Note: the PDK is modified. The flow below ran on ASAP7 with modified .lib files, in which the cells' delays, pin capacitances and power were randomly rescaled. The results are therefore not those of the original ASAP7. The other PDK files (.lef, .gds, wire RC) are unchanged.

File: src/rtl/data_sync_tx_pkg.sv
// Shared definitions for the data_sync transmit/receive pair.
// Both sides take their state encodings and default sizes from here.
package data_sync_tx_pkg;

    localparam int DEF_BUS_WIDTH  = 8;
    localparam int DEF_NUM_STAGES = 2;

    typedef enum logic [1:0] {
        ST_IDLE    = 2'd0,
        ST_REQ     = 2'd1,
        ST_ACK_LOW = 2'd2
    } tx_state_e;

endpackage

File: src/rtl/data_sync_tx_bit_sync.sv
// Multi-flop level synchronizer for a single control bit.
// The output is the last flop; all flops clear on reset.
module bit_sync #(
    parameter int NUM_STAGES = 2
) (
    input  logic clk,
    input  logic rst,
    input  logic d,
    output logic q
);

    logic [NUM_STAGES-1:0] sync_q;

    always_ff @(posedge clk or posedge rst) begin
        if (rst) begin
            sync_q <= '0;
        end else begin
            sync_q <= {sync_q[NUM_STAGES-2:0], d};
        end
    end

    assign q = sync_q[NUM_STAGES-1];

endmodule

File: src/rtl/data_sync_tx.sv
// Source side of a four-phase req/ack bus synchronizer.
// A word is held on unsync_bus until the receiver's ack has gone high then low.
module data_sync_tx
    import data_sync_tx_pkg::*;
#(
    parameter int BUS_WIDTH  = DEF_BUS_WIDTH,
    parameter int NUM_STAGES = DEF_NUM_STAGES
) (
    input  logic                 CLK,
    input  logic                 RST,
    input  logic [BUS_WIDTH-1:0] in_data,
    input  logic                 in_valid,
    output logic                 in_ready,
    input  logic                 bus_ack,
    output logic [BUS_WIDTH-1:0] unsync_bus,
    output logic                 bus_enable,
    output logic                 busy
);

    tx_state_e            state_q;
    tx_state_e            state_d;
    logic [BUS_WIDTH-1:0] bus_d;
    logic                 en_d;
    logic                 ack_s;

    bit_sync #(
        .NUM_STAGES(NUM_STAGES)
    ) u_ack_sync (
        .clk(CLK),
        .rst(RST),
        .d  (bus_ack),
        .q  (ack_s)
    );

    always_ff @(posedge CLK or posedge RST) begin
        if (RST) begin
            state_q    <= ST_IDLE;
            unsync_bus <= '0;
            bus_enable <= 1'b0;
        end else begin
            state_q    <= state_d;
            unsync_bus <= bus_d;
            bus_enable <= en_d;
        end
    end

    // The data register only loads in IDLE, so it is frozen for the
    // whole req/ack cycle and the receiver may sample it at any time.
    always_comb begin
        state_d = state_q;
        bus_d   = unsync_bus;
        en_d    = bus_enable;
        unique case (state_q)
            ST_IDLE: begin
                if (in_valid) begin
                    bus_d   = in_data;
                    en_d    = 1'b1;
                    state_d = ST_REQ;
                end
            end
            ST_REQ: begin
                if (ack_s) begin
                    en_d    = 1'b0;
                    state_d = ST_ACK_LOW;
                end
            end
            ST_ACK_LOW: begin
                if (!ack_s) begin
                    state_d = ST_IDLE;
                end
            end
            default: begin
                en_d    = 1'b0;
                state_d = ST_IDLE;
            end
        endcase
    end

    assign in_ready = (state_q == ST_IDLE);
    assign busy     = ~in_ready;

endmodule
File: config.mk
export PLATFORM = asap7
export DESIGN_NAME = data_sync_tx
export DESIGN_NICKNAME = d
export VERILOG_FILES = /design/src/rtl/data_sync_tx_pkg.sv /design/src/rtl/data_sync_tx_bit_sync.sv /design/src/rtl/data_sync_tx.sv
export SDC_FILE = /design/constraint.sdc
export NUM_CORES = 1
export LEC_CHECK = 0
export ABC_AREA = 1
export BC_NLDM_LIB_FILES = /design/modified/asap7sc7p5t_AO_RVT_FF_nldm_211120.lib /design/modified/asap7sc7p5t_INVBUF_RVT_FF_nldm_220122.lib /design/modified/asap7sc7p5t_OA_RVT_FF_nldm_211120.lib /design/modified/asap7sc7p5t_SIMPLE_RVT_FF_nldm_211120.lib /design/modified/asap7sc7p5t_SEQ_RVT_FF_nldm_220123.lib
export CORE_AREA = 1 1 5.1 5.3
export CORNER = BC
export CTS_CLUSTER_SIZE = 20
export DETAILED_ROUTE_END_ITERATION = 10
export DIE_AREA = 0 0 6.1 6.3
export DONT_BUFFER_PORTS = 1
export GPL_TIMING_DRIVEN = 0
export HOLD_SLACK_MARGIN = 10.0
export PLACE_DENSITY = 0.71
export SLEW_MARGIN = 20
export SYNTH_ARGS = -nofsm -noshare
export SYNTH_HDL_FRONTEND = slang
export SYNTH_SLANG_ARGS = --single-unit
File: constraint.sdc
# times in ps, capacitances in fF
create_clock -name CLK -period 109 [get_ports CLK]
set_clock_uncertainty 10 [all_clocks]
set_input_delay 16.35 -clock CLK [delete_from_list [all_inputs] [get_ports CLK]]
set_output_delay 16.35 -clock CLK [all_outputs]
set_load 1 [all_outputs]
File: asap7_excerpts/config.mk
# Excerpt of asap7/config.mk
# The design's config.mk overrides what is set with ?=.
export DONT_USE_CELLS          = *x1p*_ASAP7* *xp*_ASAP7*
export DONT_USE_CELLS          += SDF* ICG*
export IO_PLACER_H             ?= M4
export IO_PLACER_V             ?= M5
export PLACE_DENSITY ?= 0.60
export MIN_ROUTING_LAYER       ?= M2
export MIN_CLK_ROUTING_LAYER   ?= M4
export MAX_ROUTING_LAYER       ?= M7
File: asap7_excerpts/tech.lef
# Excerpt of asap7/lef/asap7_tech_1x_201209.lef
LAYER M2
  TYPE ROUTING ;
  DIRECTION HORIZONTAL ;
  WIDTH 0.018 ;
  PITCH 0.045 0.036 ;
END M2
LAYER M3
  TYPE ROUTING ;
  DIRECTION VERTICAL ;
  PITCH 0.036 ;
  WIDTH 0.018 ;
END M3
LAYER M4
  TYPE ROUTING ;
  DIRECTION HORIZONTAL ;
  PITCH 0.048 ;
  WIDTH 0.024 ;
END M4
LAYER M5
  TYPE ROUTING ;
  DIRECTION VERTICAL ;
  PITCH 0.048 ;
  WIDTH 0.024 ;
END M5
LAYER M6
  TYPE ROUTING ;
  DIRECTION HORIZONTAL ;
  PITCH 0.064 ;
  WIDTH 0.032 ;
END M6
LAYER M7
  TYPE ROUTING ;
  DIRECTION VERTICAL ;
  PITCH 0.064 ;
  WIDTH 0.032 ;
  TYPE ROUTING ;
  DIRECTION VERTICAL ;
END M7
# Excerpt of asap7/lef/asap7sc7p5t_28_R_1x_220121a.lef
SITE asap7sc7p5t
  CLASS CORE ;
  SIZE 0.054 BY 0.270 ;
END asap7sc7p5t
File: asap7_excerpts/setRC.tcl
# Excerpt of asap7/setRC.tcl
# kohm/um and fF/um, for estimates until the routed wires are extracted.
set_layer_rc -layer M2 -resistance 4.62311E-02 -capacitance 1.84542E-01
set_layer_rc -layer M3 -resistance 3.63251E-02 -capacitance 1.53955E-01
set_layer_rc -layer M4 -resistance 2.03083E-02 -capacitance 1.89434E-01
set_layer_rc -layer M5 -resistance 1.93005E-02 -capacitance 1.71593E-01
set_layer_rc -layer M6 -resistance 1.18619E-02 -capacitance 1.76146E-01
set_layer_rc -layer M7 -resistance 1.25311E-02 -capacitance 1.47030E-01
set_wire_rc -signal -resistance 3.23151E-02 -capacitance 1.73323E-01
set_wire_rc -clock -resistance 5.13971E-02 -capacitance 1.44549E-01
File: asap7_excerpts/modified/cells.lib
/* modified .lib (not the original values) */
/* An excerpt, not the whole library; the values are the modified ones that the flow read. It holds,
   for a selection of cell families, the type with the most instances after synthesis of the first
   run. It also covers part of the worst setup path after layout of the first run. Delay tables are
   given for some arcs of that path, cut to the rows and columns near its slews and loads. Further
   tables are examples, with their first few index points only. All files have the units and
   conditions of the first. Everything else is left out. */
/* /design/modified/asap7sc7p5t_AO_RVT_FF_nldm_211120.lib (modified) */
library (asap7sc7p5t_AO_RVT_FF_nldm_211120) {
  delay_model : table_lookup;
  capacitive_load_unit (1,ff);
  leakage_power_unit : "1pW";
  time_unit : "1ps";
  voltage_unit : "1V";
  nom_voltage : 0.77;
  lu_table_template (delay_template_7x7_x1) {
    variable_1 : input_net_transition;
    variable_2 : total_output_net_capacitance;
  }
  cell (AOI21x1_ASAP7_75t_R) {
    area : 0.11664;
    leakage_power () {
      value : 71.9054;
    }
    pin (Y) {
      direction : output;
      function : "(!A1 * !B) + (!A2 * !B)";
      max_capacitance : 23.04;
      timing () {
        related_pin : "A1";
        timing_sense : negative_unate;
        timing_type : combinational;
        cell_rise (delay_template_7x7_x1) {
          index_1 ("5, 10");
          index_2 ("0.36, 0.72");
          values ( \
            "4.35674, 5.11319", \
            "5.0431, 5.88403" \
          );
        }
      }
    }
    pin (A1) {
      direction : input;
      capacitance : 1.66132;
      rise_capacitance : 1.6392;
      fall_capacitance : 1.66132;
    }
    pin (A2) {
      direction : input;
      capacitance : 1.46029;
      rise_capacitance : 1.45905;
      fall_capacitance : 1.46029;
    }
    pin (B) {
      direction : input;
      capacitance : 1.66377;
      rise_capacitance : 1.66377;
      fall_capacitance : 1.66043;
    }
  }
}
/* /design/modified/asap7sc7p5t_INVBUF_RVT_FF_nldm_220122.lib (modified) */
library (asap7sc7p5t_INVBUF_RVT_FF_nldm_211120) {
  lu_table_template (delay_template_7x7_x1) {
    variable_1 : input_net_transition;
    variable_2 : total_output_net_capacitance;
  }
  power_lut_template (power_template_7x7_x1) {
    variable_1 : input_transition_time;
    variable_2 : total_output_net_capacitance;
  }
  cell (BUFx6f_ASAP7_75t_R) {
    area : 0.1458;
    leakage_power () {
      value : 242.665;
    }
    pin (Y) {
      direction : output;
      function : "A";
      max_capacitance : 184.32;
      timing () {
        related_pin : "A";
        timing_sense : positive_unate;
        timing_type : combinational;
        cell_fall (delay_template_7x7_x1) {
          index_1 ("10, 20");
          index_2 ("2.88, 5.76");
          values ( \
            "12.0286, 13.4857", \
            "14.7965, 16.2762" \
          );
        }
      }
    }
    pin (A) {
      direction : input;
      capacitance : 1.57313;
      rise_capacitance : 1.57313;
      fall_capacitance : 1.56895;
    }
  }
  cell (INVx1_ASAP7_75t_R) {
    area : 0.04374;
    leakage_power () {
      value : 33.5947;
    }
    pin (Y) {
      direction : output;
      function : "!A";
      max_capacitance : 46.08;
      internal_power () {
        related_pin : "A";
        rise_power (power_template_7x7_x1) {
          index_1 ("5, 10, 20");
          index_2 ("0.72, 1.44, 2.88");
          values ( \
            "0.224804, 0.231528, 0.237044", \
            "0.216448, 0.220494, 0.22459", \
            "0.219367, 0.220948, 0.222267" \
          );
        }
      }
    }
    pin (A) {
      direction : input;
      capacitance : 0.881994;
      rise_capacitance : 0.881945;
      fall_capacitance : 0.881994;
    }
  }
  cell (INVx2_ASAP7_75t_R) {
    area : 0.05832;
    pin (Y) {
      direction : output;
      function : "!A";
      max_capacitance : 92.16;
      timing () {
        related_pin : "A";
        timing_sense : negative_unate;
        timing_type : combinational;
        cell_fall (delay_template_7x7_x1) {
          index_1 ("10, 20");
          index_2 ("1.44, 2.88");
          values ( \
            "5.19768, 7.16124", \
            "6.53589, 9.15645" \
          );
        }
      }
    }
    pin (A) {
      direction : input;
      capacitance : 1.70338;
      rise_capacitance : 1.70214;
      fall_capacitance : 1.70338;
    }
  }
}
/* /design/modified/asap7sc7p5t_OA_RVT_FF_nldm_211120.lib (modified) */
library (asap7sc7p5t_OA_RVT_FF_nldm_211120) {
  lu_table_template (delay_template_7x7_x1) {
    variable_1 : input_net_transition;
    variable_2 : total_output_net_capacitance;
  }
  cell (OAI21x1_ASAP7_75t_R) {
    area : 0.11664;
    leakage_power () {
      value : 105.311;
    }
    pin (Y) {
      direction : output;
      function : "(!A1 * !A2) + (!B)";
      max_capacitance : 46.08;
      timing () {
        related_pin : "A1";
        timing_sense : negative_unate;
        timing_type : combinational;
        cell_rise (delay_template_7x7_x1) {
          index_1 ("5, 10, 20");
          index_2 ("0.72, 1.44, 2.88");
          values ( \
            "5.71808, 7.15503, 9.93525", \
            "6.84714, 8.26155, 11.0503", \
            "8.73142, 10.4809, 13.4681" \
          );
        }
      }
    }
    pin (A1) {
      direction : input;
      capacitance : 1.31356;
      rise_capacitance : 1.31356;
      fall_capacitance : 1.29842;
    }
    pin (A2) {
      direction : input;
      capacitance : 1.14366;
      rise_capacitance : 1.14227;
      fall_capacitance : 1.14366;
    }
    pin (B) {
      direction : input;
      capacitance : 1.46162;
      rise_capacitance : 1.46097;
      fall_capacitance : 1.46162;
    }
  }
}
/* /design/modified/asap7sc7p5t_SIMPLE_RVT_FF_nldm_211120.lib (modified) */
library (asap7sc7p5t_SIMPLE_RVT_FF_nldm_250407) {
  lu_table_template (delay_template_7x7) {
    variable_1 : input_net_transition;
    variable_2 : total_output_net_capacitance;
  }
  power_lut_template (power_template_7x7) {
    variable_1 : input_transition_time;
    variable_2 : total_output_net_capacitance;
  }
  cell (AND3x1_ASAP7_75t_R) {
    area : 0.08748;
    cell_leakage_power : 57.3892;
    leakage_power () {
      value : 57.3892;
    }
    pin (Y) {
      direction : output;
      function : "(A * B * C)";
      max_capacitance : 46.08;
      timing () {
        related_pin : "A";
        timing_sense : positive_unate;
        timing_type : combinational;
        cell_rise (delay_template_7x7) {
          index_1 ("5, 10");
          index_2 ("0.72, 1.44");
          values ( \
            "11.2241, 13.0483", \
            "12.1189, 13.9329" \
          );
        }
      }
    }
    pin (A) {
      direction : input;
      capacitance : 0.836252;
      rise_capacitance : 0.8351;
      fall_capacitance : 0.836252;
    }
    pin (B) {
      direction : input;
      capacitance : 0.783932;
      rise_capacitance : 0.783932;
      fall_capacitance : 0.769633;
    }
    pin (C) {
      direction : input;
      capacitance : 0.826134;
      rise_capacitance : 0.826134;
      fall_capacitance : 0.810852;
    }
  }
  cell (NAND2x1_ASAP7_75t_R) {
    area : 0.08748;
    cell_leakage_power : 52.5764;
    leakage_power () {
      value : 52.5764;
    }
    pin (Y) {
      direction : output;
      function : "(!A) + (!B)";
      max_capacitance : 46.08;
      internal_power () {
        related_pin : "B";
        rise_power (power_template_7x7) {
          index_1 ("5, 10, 20");
          index_2 ("0.72, 1.44, 2.88");
          values ( \
            "0.362589, 0.396427, 0.427388", \
            "0.330702, 0.36006, 0.394208", \
            "0.31943, 0.336993, 0.360555" \
          );
        }
      }
    }
    pin (A) {
      direction : input;
      capacitance : 1.25162;
      rise_capacitance : 1.25162;
      fall_capacitance : 1.21256;
    }
    pin (B) {
      direction : input;
      capacitance : 1.25344;
      rise_capacitance : 1.25157;
      fall_capacitance : 1.25344;
    }
  }
  cell (NAND2x2_ASAP7_75t_R) {
    area : 0.1458;
    pin (Y) {
      direction : output;
      function : "(!A) + (!B)";
      max_capacitance : 92.16;
      timing () {
        related_pin : "A";
        timing_sense : negative_unate;
        timing_type : combinational;
        cell_rise (delay_template_7x7) {
          index_1 ("5, 10");
          index_2 ("5.76, 11.52, 23.04");
          values ( \
            "8.99996, 14.0822, 24.1734", \
            "10.1111, 15.2089, 25.313" \
          );
        }
      }
    }
    pin (A) {
      direction : input;
      capacitance : 2.43494;
      rise_capacitance : 2.43494;
      fall_capacitance : 2.36198;
    }
    pin (B) {
      direction : input;
      capacitance : 2.57724;
      rise_capacitance : 2.57282;
      fall_capacitance : 2.57724;
    }
  }
  cell (NOR2x2_ASAP7_75t_R) {
    area : 0.1458;
    cell_leakage_power : 127.53;
    leakage_power () {
      value : 127.53;
    }
    pin (Y) {
      direction : output;
      function : "(!A * !B)";
      max_capacitance : 92.16;
      timing () {
        related_pin : "A";
        timing_sense : negative_unate;
        timing_type : combinational;
        cell_rise (delay_template_7x7) {
          index_1 ("5, 10, 20");
          index_2 ("1.44, 2.88, 5.76");
          values ( \
            "4.43931, 5.69264, 8.13988", \
            "5.22047, 6.51742, 8.97956", \
            "6.22919, 7.78057, 10.513" \
          );
        }
      }
    }
    pin (A) {
      direction : input;
      capacitance : 2.59322;
      rise_capacitance : 2.5077;
      fall_capacitance : 2.59322;
    }
    pin (B) {
      direction : input;
      capacitance : 2.73869;
      rise_capacitance : 2.73869;
      fall_capacitance : 2.7335;
    }
  }
  cell (OR2x2_ASAP7_75t_R) {
    area : 0.08748;
    cell_leakage_power : 112.139;
    leakage_power () {
      value : 112.139;
    }
    pin (Y) {
      direction : output;
      function : "(A) + (B)";
      max_capacitance : 92.16;
      timing () {
        related_pin : "A";
        timing_sense : positive_unate;
        timing_type : combinational;
        cell_rise (delay_template_7x7) {
          index_1 ("5, 10");
          index_2 ("1.44, 2.88, 5.76");
          values ( \
            "10.8556, 12.6456, 15.8012", \
            "12.0417, 13.8271, 16.9886" \
          );
        }
      }
    }
    pin (A) {
      direction : input;
      capacitance : 0.717649;
      rise_capacitance : 0.701889;
      fall_capacitance : 0.717649;
    }
    pin (B) {
      direction : input;
      capacitance : 0.715053;
      rise_capacitance : 0.715053;
      fall_capacitance : 0.714339;
    }
  }
  cell (TIEHIx1_ASAP7_75t_R) {
    area : 0.04374;
    cell_leakage_power : 0.769713;
    leakage_power () {
      value : 0.769713;
    }
    pin (H) {
      direction : output;
      function : "1";
    }
  }
}
/* /design/modified/asap7sc7p5t_SEQ_RVT_FF_nldm_220123.lib (modified) */
library (asap7sc7p5t_SEQ_RVT_FF_nldm_220123) {
  lu_table_template (delay_template_7x7) {
    variable_1 : input_net_transition;
    variable_2 : total_output_net_capacitance;
  }
  power_lut_template (passive_power_template_7x1) {
    variable_1 : input_transition_time;
  }
  cell (DFFASRHQNx1_ASAP7_75t_R) {
    area : 0.37908;
    leakage_power () {
      value : 169.697;
    }
    pin (QN) {
      direction : output;
      function : "IQN";
      max_capacitance : 46.08;
      timing () {
        related_pin : "CLK";
        timing_sense : non_unate;
        timing_type : rising_edge;
        cell_fall (delay_template_7x7) {
          index_1 ("10, 20, 40");
          index_2 ("1.44, 2.88, 5.76");
          values ( \
            "22.6681, 26.079, 31.2794", \
            "24.1779, 27.5935, 32.7942", \
            "26.4172, 29.8278, 35.0327" \
          );
        }
      }
    }
    pin (CLK) {
      direction : input;
      capacitance : 0.633972;
      rise_capacitance : 0.633972;
      fall_capacitance : 0.633727;
      internal_power () {
        when : "(!D * !RESETN * !SETN * !QN)";
        rise_power (passive_power_template_7x1) {
          index_1 ("5, 10");
          values ( \
            "0.49506, 0.487897" \
          );
        }
      }
    }
    pin (D) {
      direction : input;
      capacitance : 0.785521;
      rise_capacitance : 0.785521;
      fall_capacitance : 0.781844;
    }
    pin (RESETN) {
      direction : input;
      capacitance : 1.01167;
      rise_capacitance : 1.01167;
      fall_capacitance : 1.00838;
    }
    pin (SETN) {
      direction : input;
      capacitance : 1.46722;
      rise_capacitance : 1.46426;
      fall_capacitance : 1.46722;
    }
    ff (IQN,IQNN) {
      clear : "!SETN";
      clocked_on : "CLK";
      next_state : "!D";
      preset : "!RESETN";
    }
  }
}
# results with the modified .lib
The excerpt's cells in the synthesized netlist of the first run
Instances and area
  NAND2x1: number 25, area of all instances 2.187 µm²
  INVx1: number 15, area of all instances 0.656 µm²
  DFFASRHQNx1: number 13, area of all instances 4.928 µm²
  BUFx6f: number 2, area of all instances 0.292 µm²
  AOI21x1: number 2, area of all instances 0.233 µm²
  NAND2x2: number 1, area of all instances 0.146 µm²
  NOR2x2: number 1, area of all instances 0.146 µm²
  OAI21x1: number 1, area of all instances 0.117 µm²
  AND3x1: number 1, area of all instances 0.087 µm²
  OR2x2: number 1, area of all instances 0.087 µm²
  TIEHIx1: number 1, area of all instances 0.044 µm²
  types not in the excerpt (1): number 1, area of all instances 0.292 µm²
  total: number 64, area of all instances 9.215 µm²

Cell delays on the worst setup path of the routed design of the first run
With extracted wires. A load is pins plus wire; the timer also models wire resistance, so a delay can differ from the table's value at that load.
Launch
  path kind: register -> output
  clock arrival at the launching flip-flop: 28.8 ps
Arc by arc
  DFFASRHQNx1: pins CLK->QN, transitions rise->fall, input wire delay 0.0 ps, input transition 20.3 ps, fanout 1, output load 1.79 fF, cell delay 25.0 ps, output arrival 53.8 ps
  BUFx6f: pins A->Y, transitions fall->fall, input wire delay 0.2 ps, input transition 11.6 ps, fanout 2, output load 3.34 fF, cell delay 12.6 ps, output arrival 66.6 ps
  NAND2x2: pins A->Y, transitions fall->rise, input wire delay 0.2 ps, input transition 5.8 ps, fanout 4, output load 6.72 fF, cell delay 9.8 ps, output arrival 76.7 ps
  INVx2: pins A->Y, transitions rise->fall, input wire delay 0.4 ps, input transition 17.0 ps, fanout 1, output load 1.15 fF, cell delay 5.6 ps, output arrival 82.7 ps
At the end point
  data arrival time: 82.8 ps
  data required time: 82.6 ps
  path slack: -0.1 ps

# results with the modified .lib
==> results of run 1 <==
-- metrics by stage --
step	cells	worst slack, ps	area (µm²)	hold WS (ps)	utilization
2_1_floorplan	76	23.62	9.739	0.9652	-
3_3_place_gp	106	19.46	10.61	1.010	0.6471
3_5_place_dp	106	18.85	10.61	1.019	0.6471
4_1_cts	152	-0.4074	14.00	10.03	0.8533
5_1_grt	154	-2.876	14.38	11.38	0.8764
6_report	154	-0.1419	14.38	11.05	0.8764
-- sequential cells by signal, indices dropped and copies added (netlist names) --
signal,cells
state_q,2
bus_enable,1
u_ack_sync.sync_q,2
unsync_bus,8
-- cells by family (layout without fill, tap and decap cells) --
| family | after synthesis | after routing | share of synthesized area |
|---|---|---|---|
| simple gates | 30 | 31 | 0.3196 |
| buf+inv | 17 | 64 | 0.1028 |
| flops | 13 | 13 | 0.5348 |
| compound gates | 3 | 3 | 0.03797 |
| other cells | 1 | 13 | 0.004747 |
-- power by group --
part	switching [mW]	leakage [nW]	internal, mW	total, mW
clock	0.0733	0.155	0.0537	0.127
sequential	0.0358	1.33	0.404	0.440
combinational	0.276	4.75	0.219	0.495
total	0.385	6.24	0.677	1.06
-- cell usage in the layout, fill, tap and decap left out --
cell         count
NAND3x2          2
INVx1           14
BUFx6f           2
AND3x1           1
NAND2x2          1
OAI21x1          1
TIEHIx1         13
OR2x2            1
INVx2            2
AOI21x1          2
NAND2x1         25
BUFx3            3
DFFASRHQNx1     13
NOR2x2           1
BUFx2           43
-- cell type report --
cell class,count,area [µm²]
tie,13,0.5686
multi-input combinational,34,3.587
clock buffer,3,0.2187
inverter,15,0.6707
clock inverter,1,0.05832
timing repair buffer,43,3.178
sequential,13,4.928
fill,59,2.027
tap,30,0.8748
buffer,2,0.2916
-- cell usage after synthesis (all sizes together) --
cell       instances
NAND2             26
INV               15
DFFASRHQN         13
AOI21              2
BUF                2
AND3               1
NAND3              1
NOR2               1
OAI21              1
OR2                1
TIEHI              1
-- timing repair --
| item | 4_1_cts | 5_1_grt |
|---|---|---|
| gates resized for setup | 1 | 1 |
| cloned | 0 | 1 |
| hold buffers | 40 | 0 |
| setup buffers | 2 | 1 |
| pin swaps | 1 | 0 |
| endpoints found under the hold margin | 25 | 0 |
| endpoints found under the setup margin | 1 | 3 |
-- worst max path at each step --
| stage | from | end | slack (ps) | depth (start not counted) |
|---|---|---|---|---|
| 6_report | state_q[1] | in_ready | -0.1 | 3 |
| 5_1_grt | state_q[1] | in_ready | -3 | 3 |
| 4_1_cts | state_q[1] | in_ready | -0.4 | 3 |
| 3_5_place_dp | state_q[1] | unsync_bus[0] | 19 | 4 |
| 3_3_place_gp | state_q[1] | unsync_bus[4] | 19 | 5 |
| 2_1_floorplan | state_q[1] | unsync_bus[0] | 24 | 4 |
-- routing by layer --
layer,track usage,share of wire
M2,0.1220,0.31
M4,0.04014,0.12
M6,0,0
M5,0.01632,0.031
M3,0.1359,0.53
M7,0,0
-- worst register-to-register path, delay by kind of cell, from the launching register on --
family | cells | stage delay, ps
buf+inv | 3 | 45
compound gates | 1 | 6
simple gates | 1 | 11
flops | 1 | 24
==> run metrics, run 1 <==
CTS tree=done; top cells by area, synth=DFFASRHQNx1 53%, NAND2x1 24%, INVx1 7.1%, BUFx6f 3.2%, NAND3x2 3.2%; slowest cell delay on critical path=between 20 and 25 ps; clock sinks=13; r2r setup slk=5 ps; static leakage=between 6 and 7 nW; Clk Latency, worst-skew pair=approximately 29 ps; Final Max Slew Viols=0; Clk Tree Root Cell=BUFx2; full die area=a little under 40 µm²; port bufs=0; M2 wire length=a little over 60 µm; Power Density=approximately 74000 nW/µm²; Residual DRC=0; CP endpoint kind=primary output; Via density=~4.5; Hold Path Sink=unsync_bus[6]; die width=between 6 and 7 µm; hold crit path type=in -> reg; largest net degree at the start of global routing=14; row count=15; Remaining Overflow, GRT=0; setup TNS=-0.1419 ps; unrepaired setup endpoints after global routing=true; Yosys cell types=12; DR iter-0 viols=9; Seq/Total Area, Yosys=0.5348; routed len/inst=1.266 µm; crit start category=register; Pre-antenna DRT Iters=3; post-route clock period utilization=1.001; DR WL M4=roughly 23 µm; Synth Register Bits=13; Layout Nets=between 100 and 150; Routed Antenna Nets=0; Final Critical Period=roughly 110 ps; final hold vios=0; CTS Buf Count=3; Reg clk slew, reported paths=a little over 20 ps; n_diodes=0; R2R depth=5; M3 routed WL=approximately 100 µm; share of layout cells above drive strength 1=0.4435; hold_sp=in_data[6]; top cell type's share of synthesized area=0.5348; YS warnings=1; CP cell instances=BUFx6f, NAND2x2, INVx2; failing checks=setup timing; maximum clock insertion buffer count=2; delay-heaviest family, CP=flip-flops; worst reg2reg path startpoint=state_q[0]; final worst setup slack=-0.1419 ps; Starting Density=0.5618; WHS Path Cells=5; slowest stage cell, crit path=DFFASRHQNx1; dpl hpwl=106.7 µm; routability cong.=~0.49; Worst EP arrival=~83 ps; VDD IR-drop max=0.02137 V; Buf+Inv Stages, Crit Path=2; first-pass GRT wire length=roughly 310 µm; Post-Route WL=between 150 and 200 µm; maximum capacitance violations=0; final setup fails=1; synthesized area=just over 9 µm²; vias in the first global route=roughly 700; # IOs=23; post-synthesis area per instance=around 0.14 µm²; crit path kind=reg -> out; Worst Path Required=about 83 ps; status=finished, violations left; Synth area leader=DFFASRHQNx1; via count=about 700; f_max=about 9200 MHz; Tot Pwr=~1.1 mW; relative slew slack=0.8600; Cells after Synth=64; area grow syn2layout=56.01%; H-tree depth=1; die height=roughly 6.3 µm; Core Region=about 16 µm²; reg2reg end=bus_enable; Crit Path Max Fanout=4; Slew @ Worst Pin=around 45 ps; Total Routing Usage GR=0.06437
No activity file was read; power rests on OpenSTA's default activity.
==> run 2, diff against run 1 <==
SKIP_LAST_GASP = 1   (was unset)
# results with the modified .lib
==> run 2 against run 1 <==
Against the previous run: the run now ends clean; worst hold slack barely moved; core utilization fell by 0.80 points; combinational power fell by 2%; clock-buffer cell count did not move; first-iteration DRC count fell by 44%; register-to-register slack got worse by 3 ps; maximum frequency rose by 0.21%; setup slack improved by 0.23 ps; total power fell by 0.91%; non-clock buffer count did not move.
==> run metrics, run 2 (synthesis results as in run 1) <==
row count=15; Int Power=674.4 µW; vias in the first global route=about 700; Clk Tree Root Cell=BUFx2; share of layout cells above drive strength 1=0.4355; Remaining Overflow, GRT=0; f_max=9182 MHz; H-tree depth=1; routability cong.=~0.49; unrepaired setup endpoints after global routing=true; maximum clock insertion buffer count=2; status=completed; static leakage=around 6.2 nW; crit start category=register; delay-heaviest family, CP=flip-flops; n_diodes=0; Crit Path Max Fanout=4; # IOs=23; final setup fails=0; Comb power frac=0.461; Starting Density=0.5618; DR iter-0 viols=5; slowest cell delay on critical path=between 20 and 25 ps; Final Max Slew Viols=0; crit path kind=reg -> out; Reg power frac=0.418; Worst EP arrival=83 ps; dpl hpwl=approximately 110 µm; CTS tree=done; most frequent cells in the layout=43 x BUFx2, 25 x NAND2x1, 14 x INVx1; Buf+Inv Stages, Crit Path=2; area grow syn2layout=54.58%; CP endpoint kind=primary output; Power Density=73880 nW/µm²; Slew @ Worst Pin=44.73 ps; Layout Nets=approximately 140; VDD IR-drop max=between 0.02 and 0.025 V; Clk Latency, worst-skew pair=around 29 ps; die width=6.100 µm; Reg clk slew, reported paths=roughly 20 ps; Clk pwr share=0.121; via count=around 700; switching power=around 380 µW; Tot Pwr=between 1 and 1.5 mW; Post-Route WL=approximately 190 µm; Final Util=0.8684; die height=6.300 µm; relative slew slack=0.8602; port bufs=0; Core Region=~16 µm²; CP cell instances=BUFx6f, NAND2x2, INVx2; Largest regs=unsync_bus x8, state_q x2, u_ack_sync.sync_q x2; Sw Ratio=0.3592; worst hold slack=11.05 ps; slowest stage cell, crit path=DFFASRHQNx1; Via density=between 4 and 5; post-route clock period utilization=0.9992; Residual DRC=0; full die area=38.43 µm²; Final Critical Period=108.9 ps; Worst Path Required=~83 ps; largest reg by FF count=unsync_bus; most common cell after layout, fill and taps aside=BUFx2; final hold vios=0; clock sinks=13; routed len/inst=1.247 µm; maximum capacitance violations=0; Pre-antenna DRT Iters=3; largest net degree at the start of global routing=14; hold crit path type=in -> reg; Routed Antenna Nets=0; first-pass GRT wire length=307 µm; Total Routing Usage GR=0.06437; max FFs per register=8; CTS Buf Count=3
==> run 2: cell count changes in the layout (fill, tap and decap cells not counted) <==
cell | previous run | this run
NAND3x1 | 0 | 1
NAND3x2 | 2 | 1
==> run 2: path summary, 6_finish.rpt <==
kind / from / to / slack (ps) / cells past startpoint
max in group asynchronous: RST / state_q[0] / 63 / 4
hold / removal: in_data[6] / unsync_bus[6] / 11 / 5
hold reg to reg: bus_enable / bus_enable / 14 / 1
min in group asynchronous: RST / unsync_bus[2] / 16 / 4
setup reg to reg: state_q[1] / unsync_bus[7] / 3 / 5
setup / recovery: state_q[1] / in_ready / 0.09 / 3
==> run 2: worst reg2reg max path, stage by stage (launching register included) <==
cell and delay (ps):
DFFASRHQNx1 25, BUFx6f 13, BUFx3 17, NAND3x1 22, NAND2x1 8, NAND2x1 7
==> run 2: per-stage QoR <==
stage          instances  cell area, µm²  setup TNS, ps  worst slack, ps
4_1_cts              152           14.00        -0.4074          -0.4074
3_3_place_gp         106           10.61              0            19.46
2_1_floorplan         76           9.739              0            23.62
5_1_grt              154           14.24         -3.283           -2.876
3_5_place_dp         106           10.61              0            18.85
6_report             154           14.24              0          0.08962
==> run 2: layout make-up <==
| class | count | area (µm²) |
|---|---|---|
| plain buffers | 2 | 0.2916 |
| clock buffers | 3 | 0.2187 |
| clock inverters | 1 | 0.05832 |
| fillers | 62 | 2.158 |
| inverters | 15 | 0.6707 |
| multi-input cells | 34 | 3.455 |
| flip-flops and latches | 13 | 4.928 |
| well taps | 30 | 0.8748 |
| tie cells | 13 | 0.5686 |
| repair buffers | 43 | 3.178 |
==> run 2: metal layers <==
layer	vias up	global-route usage	wire length, µm
M1	286	-	-
M2	361	0.1220	61
M3	46	0.1359	100
M4	11	0.04014	23
M5	0	0.01632	6
M6	0	0	0
M7	-	0	0
==> run 2: timing repair <==
action | 4_1_cts | 5_1_grt
hold endpoints to repair | 25 | 0
setup endpoints to repair | 1 | 3
setup buffers | 2 | 1
pin swaps | 1 | 0
hold buffers | 40 | 0
gates resized for setup | 1 | 0
gates cloned | 0 | 1
==> run 2: power groups by stage <==
stage | clock [mW] | sequential, mW | combinational (mW)
6_report | 0.127 | 0.440 | 0.486
5_1_grt | 0.131 | 0.443 | 0.504
4_1_cts | 0.127 | 0.440 | 0.463
3_5_place_dp | 0 | 0.448 | 0.386
3_3_place_gp | 0 | 0.447 | 0.383
2_1_floorplan | 0 | 0.445 | 0.360
==> run 3, diff against run 2 <==
REMOVE_ABC_BUFFERS = 1   (was unset)
# results with the modified .lib
==> run 3 against run 2 <==
Against the previous run: global-route usage is 0.21 points lower; final area shrank 4.8%; core utilization is 4.2 points lower; clock power is 6% higher; combinational power decreased by 13%; cell count decreased by 3.9%; sequential power rose by 2%; first-iteration DRC count is 120% higher; sequential share of layout area rose by 1.7 points; non-clock buffer count is 5 lower; worst hold slack worse by 1.1 ps; critical endpoint unchanged; largest cell class unchanged.
==> run metrics, run 3 (synthesis results as in run 1) <==
hold crit path type=in -> reg; Core Region=16.40 µm²; largest net degree at the start of global routing=14; CP endpoint kind=primary output; largest reg by FF count=unsync_bus; dpl hpwl=103 µm; final hold vios=0; clock sinks=13; n_diodes=0; Starting Density=0.5618; Final Critical Period=103.0 ps; Remaining Overflow, GRT=0; Clk Latency, worst-skew pair=about 29 ps; pre-CTS WS=~16 ps; routability cong.=0.4798; die height=approximately 6.3 µm; Worst EP arrival=between 70 and 80 ps; Layout Nets=around 130; share of layout cells above drive strength 1=0.4068; unrepaired setup endpoints after global routing=false; crit path kind=reg -> out; Final Max Slew Viols=0; WHS Path Cells=5; worst hold slack=between 9 and 10 ps; vias in the first global route=approximately 720; Post-Route WL=around 170 µm; most common cell after layout, fill and taps aside=BUFx2; Largest regs=unsync_bus x8, state_q x2, u_ack_sync.sync_q x2; max FFs per register=8; final setup fails=0; H-tree depth=1; Via density=4.527; die width=approximately 6 µm; DR WL M4=17 µm; area grow syn2layout=47.14%; Crit Path Max Fanout=4; most frequent cells in the layout=42 x BUFx2, 25 x NAND2x1, 15 x INVx1; VDD IR-drop max=between 0.02 and 0.025 V; relative slew slack=0.8580; Reg clk slew, reported paths=approximately 19 ps; crit start category=register; post-route clock period utilization=0.9453; R2R depth=4; dpl cells=around 100; CTS tree=done; Worst Path Required=83 ps; final cell count without fillers=roughly 150; port bufs=0; row count=15; Total Routing Usage GR=0.06225; setup TNS=0 ps; first-pass GRT wire length=around 300 µm; Clk Tree Root Cell=BUFx2; M2 wire length=60 µm; Residual DRC=0; post-cts sizing count=0; maximum capacitance violations=0; f_max=9705 MHz; DR iter-0 viols=11; full die area=slightly below 40 µm²; via count=670; static leakage=approximately 5.6 nW; Slew @ Worst Pin=between 40 and 50 ps; Pre-antenna DRT Iters=2; CTS Buf Count=3; top sig layer=M5; # IOs=23; maximum clock insertion buffer count=2; Routed Antenna Nets=0; M3 routed WL=87 µm; Power Density=74290 nW/µm²; final worst setup slack=5.962 ps; status=completed; routed len/inst=~1.2 µm
## run 3: changes by cell type in the layout (fill, tap and decap cells not counted), sizes merged
cell	change
BUF	-4
INV	-1
NAND3	-1
## run 3: path summary, 6_finish.rpt
kind                            start                    to  slack, ps
min reg2reg                bus_enable            bus_enable         13
min                        in_data[0]         unsync_bus[0]         10
max in group asynchronous         RST         unsync_bus[3]         63
max reg2reg                state_q[1]            state_q[0]          7
min in group asynchronous         RST  u_ack_sync.sync_q[0]         17
max                        state_q[0]              in_ready          6
## run 3: layout make-up
class | instances | area (µm²)
multi-input cells | 33 | 3.295
tie cells | 13 | 0.5686
clock buffers | 4 | 0.2916
fillers | 83 | 2.843
well taps | 30 | 0.8748
inverters | 15 | 0.6561
repair buffers | 40 | 2.945
flip-flops and latches | 13 | 4.928
## run 3: per-stage QoR
step | cell area, µm² | power, mW | util
after floorplan | 9.448 | 0.7668 | -
final | 13.56 | 1.007 | 0.8267
after CTS | 13.56 | 1.005 | 0.8267
after detailed placement | 10.32 | 0.7933 | 0.6293
after global placement | 10.32 | 0.7907 | 0.6293
after global routing | 13.56 | 1.031 | 0.8267
## run 3: repair_timing
item,in CTS,in global routing
setup buffers,2,0
endpoints found under the setup margin,1,0
endpoints found under the hold margin,25,0
hold buffers,38,0
## run 3: metal layers
layer | global-route usage | vias to the layer above
M4 | 0.02982 | 12
M5 | 0.02394 | 0
M2 | 0.1178 | 346
M6 | 0 | 0
M3 | 0.1318 | 40
M1 | - | 272
M7 | 0 | -
## run 3: where the power goes
group / switching [mW] / leakage, nW / internal, mW
Clock: 0.0705 / 0.162 / 0.0649
Combinational: 0.241 / 4.15 / 0.183
Sequential: 0.0429 / 1.33 / 0.405
Total: 0.355 / 5.64 / 0.653
## run 3: worst max-delay path: stages (launching register included)
cell and delay (ps):
DFFASRHQNx1 28, NAND2x2 12, INVx1 8
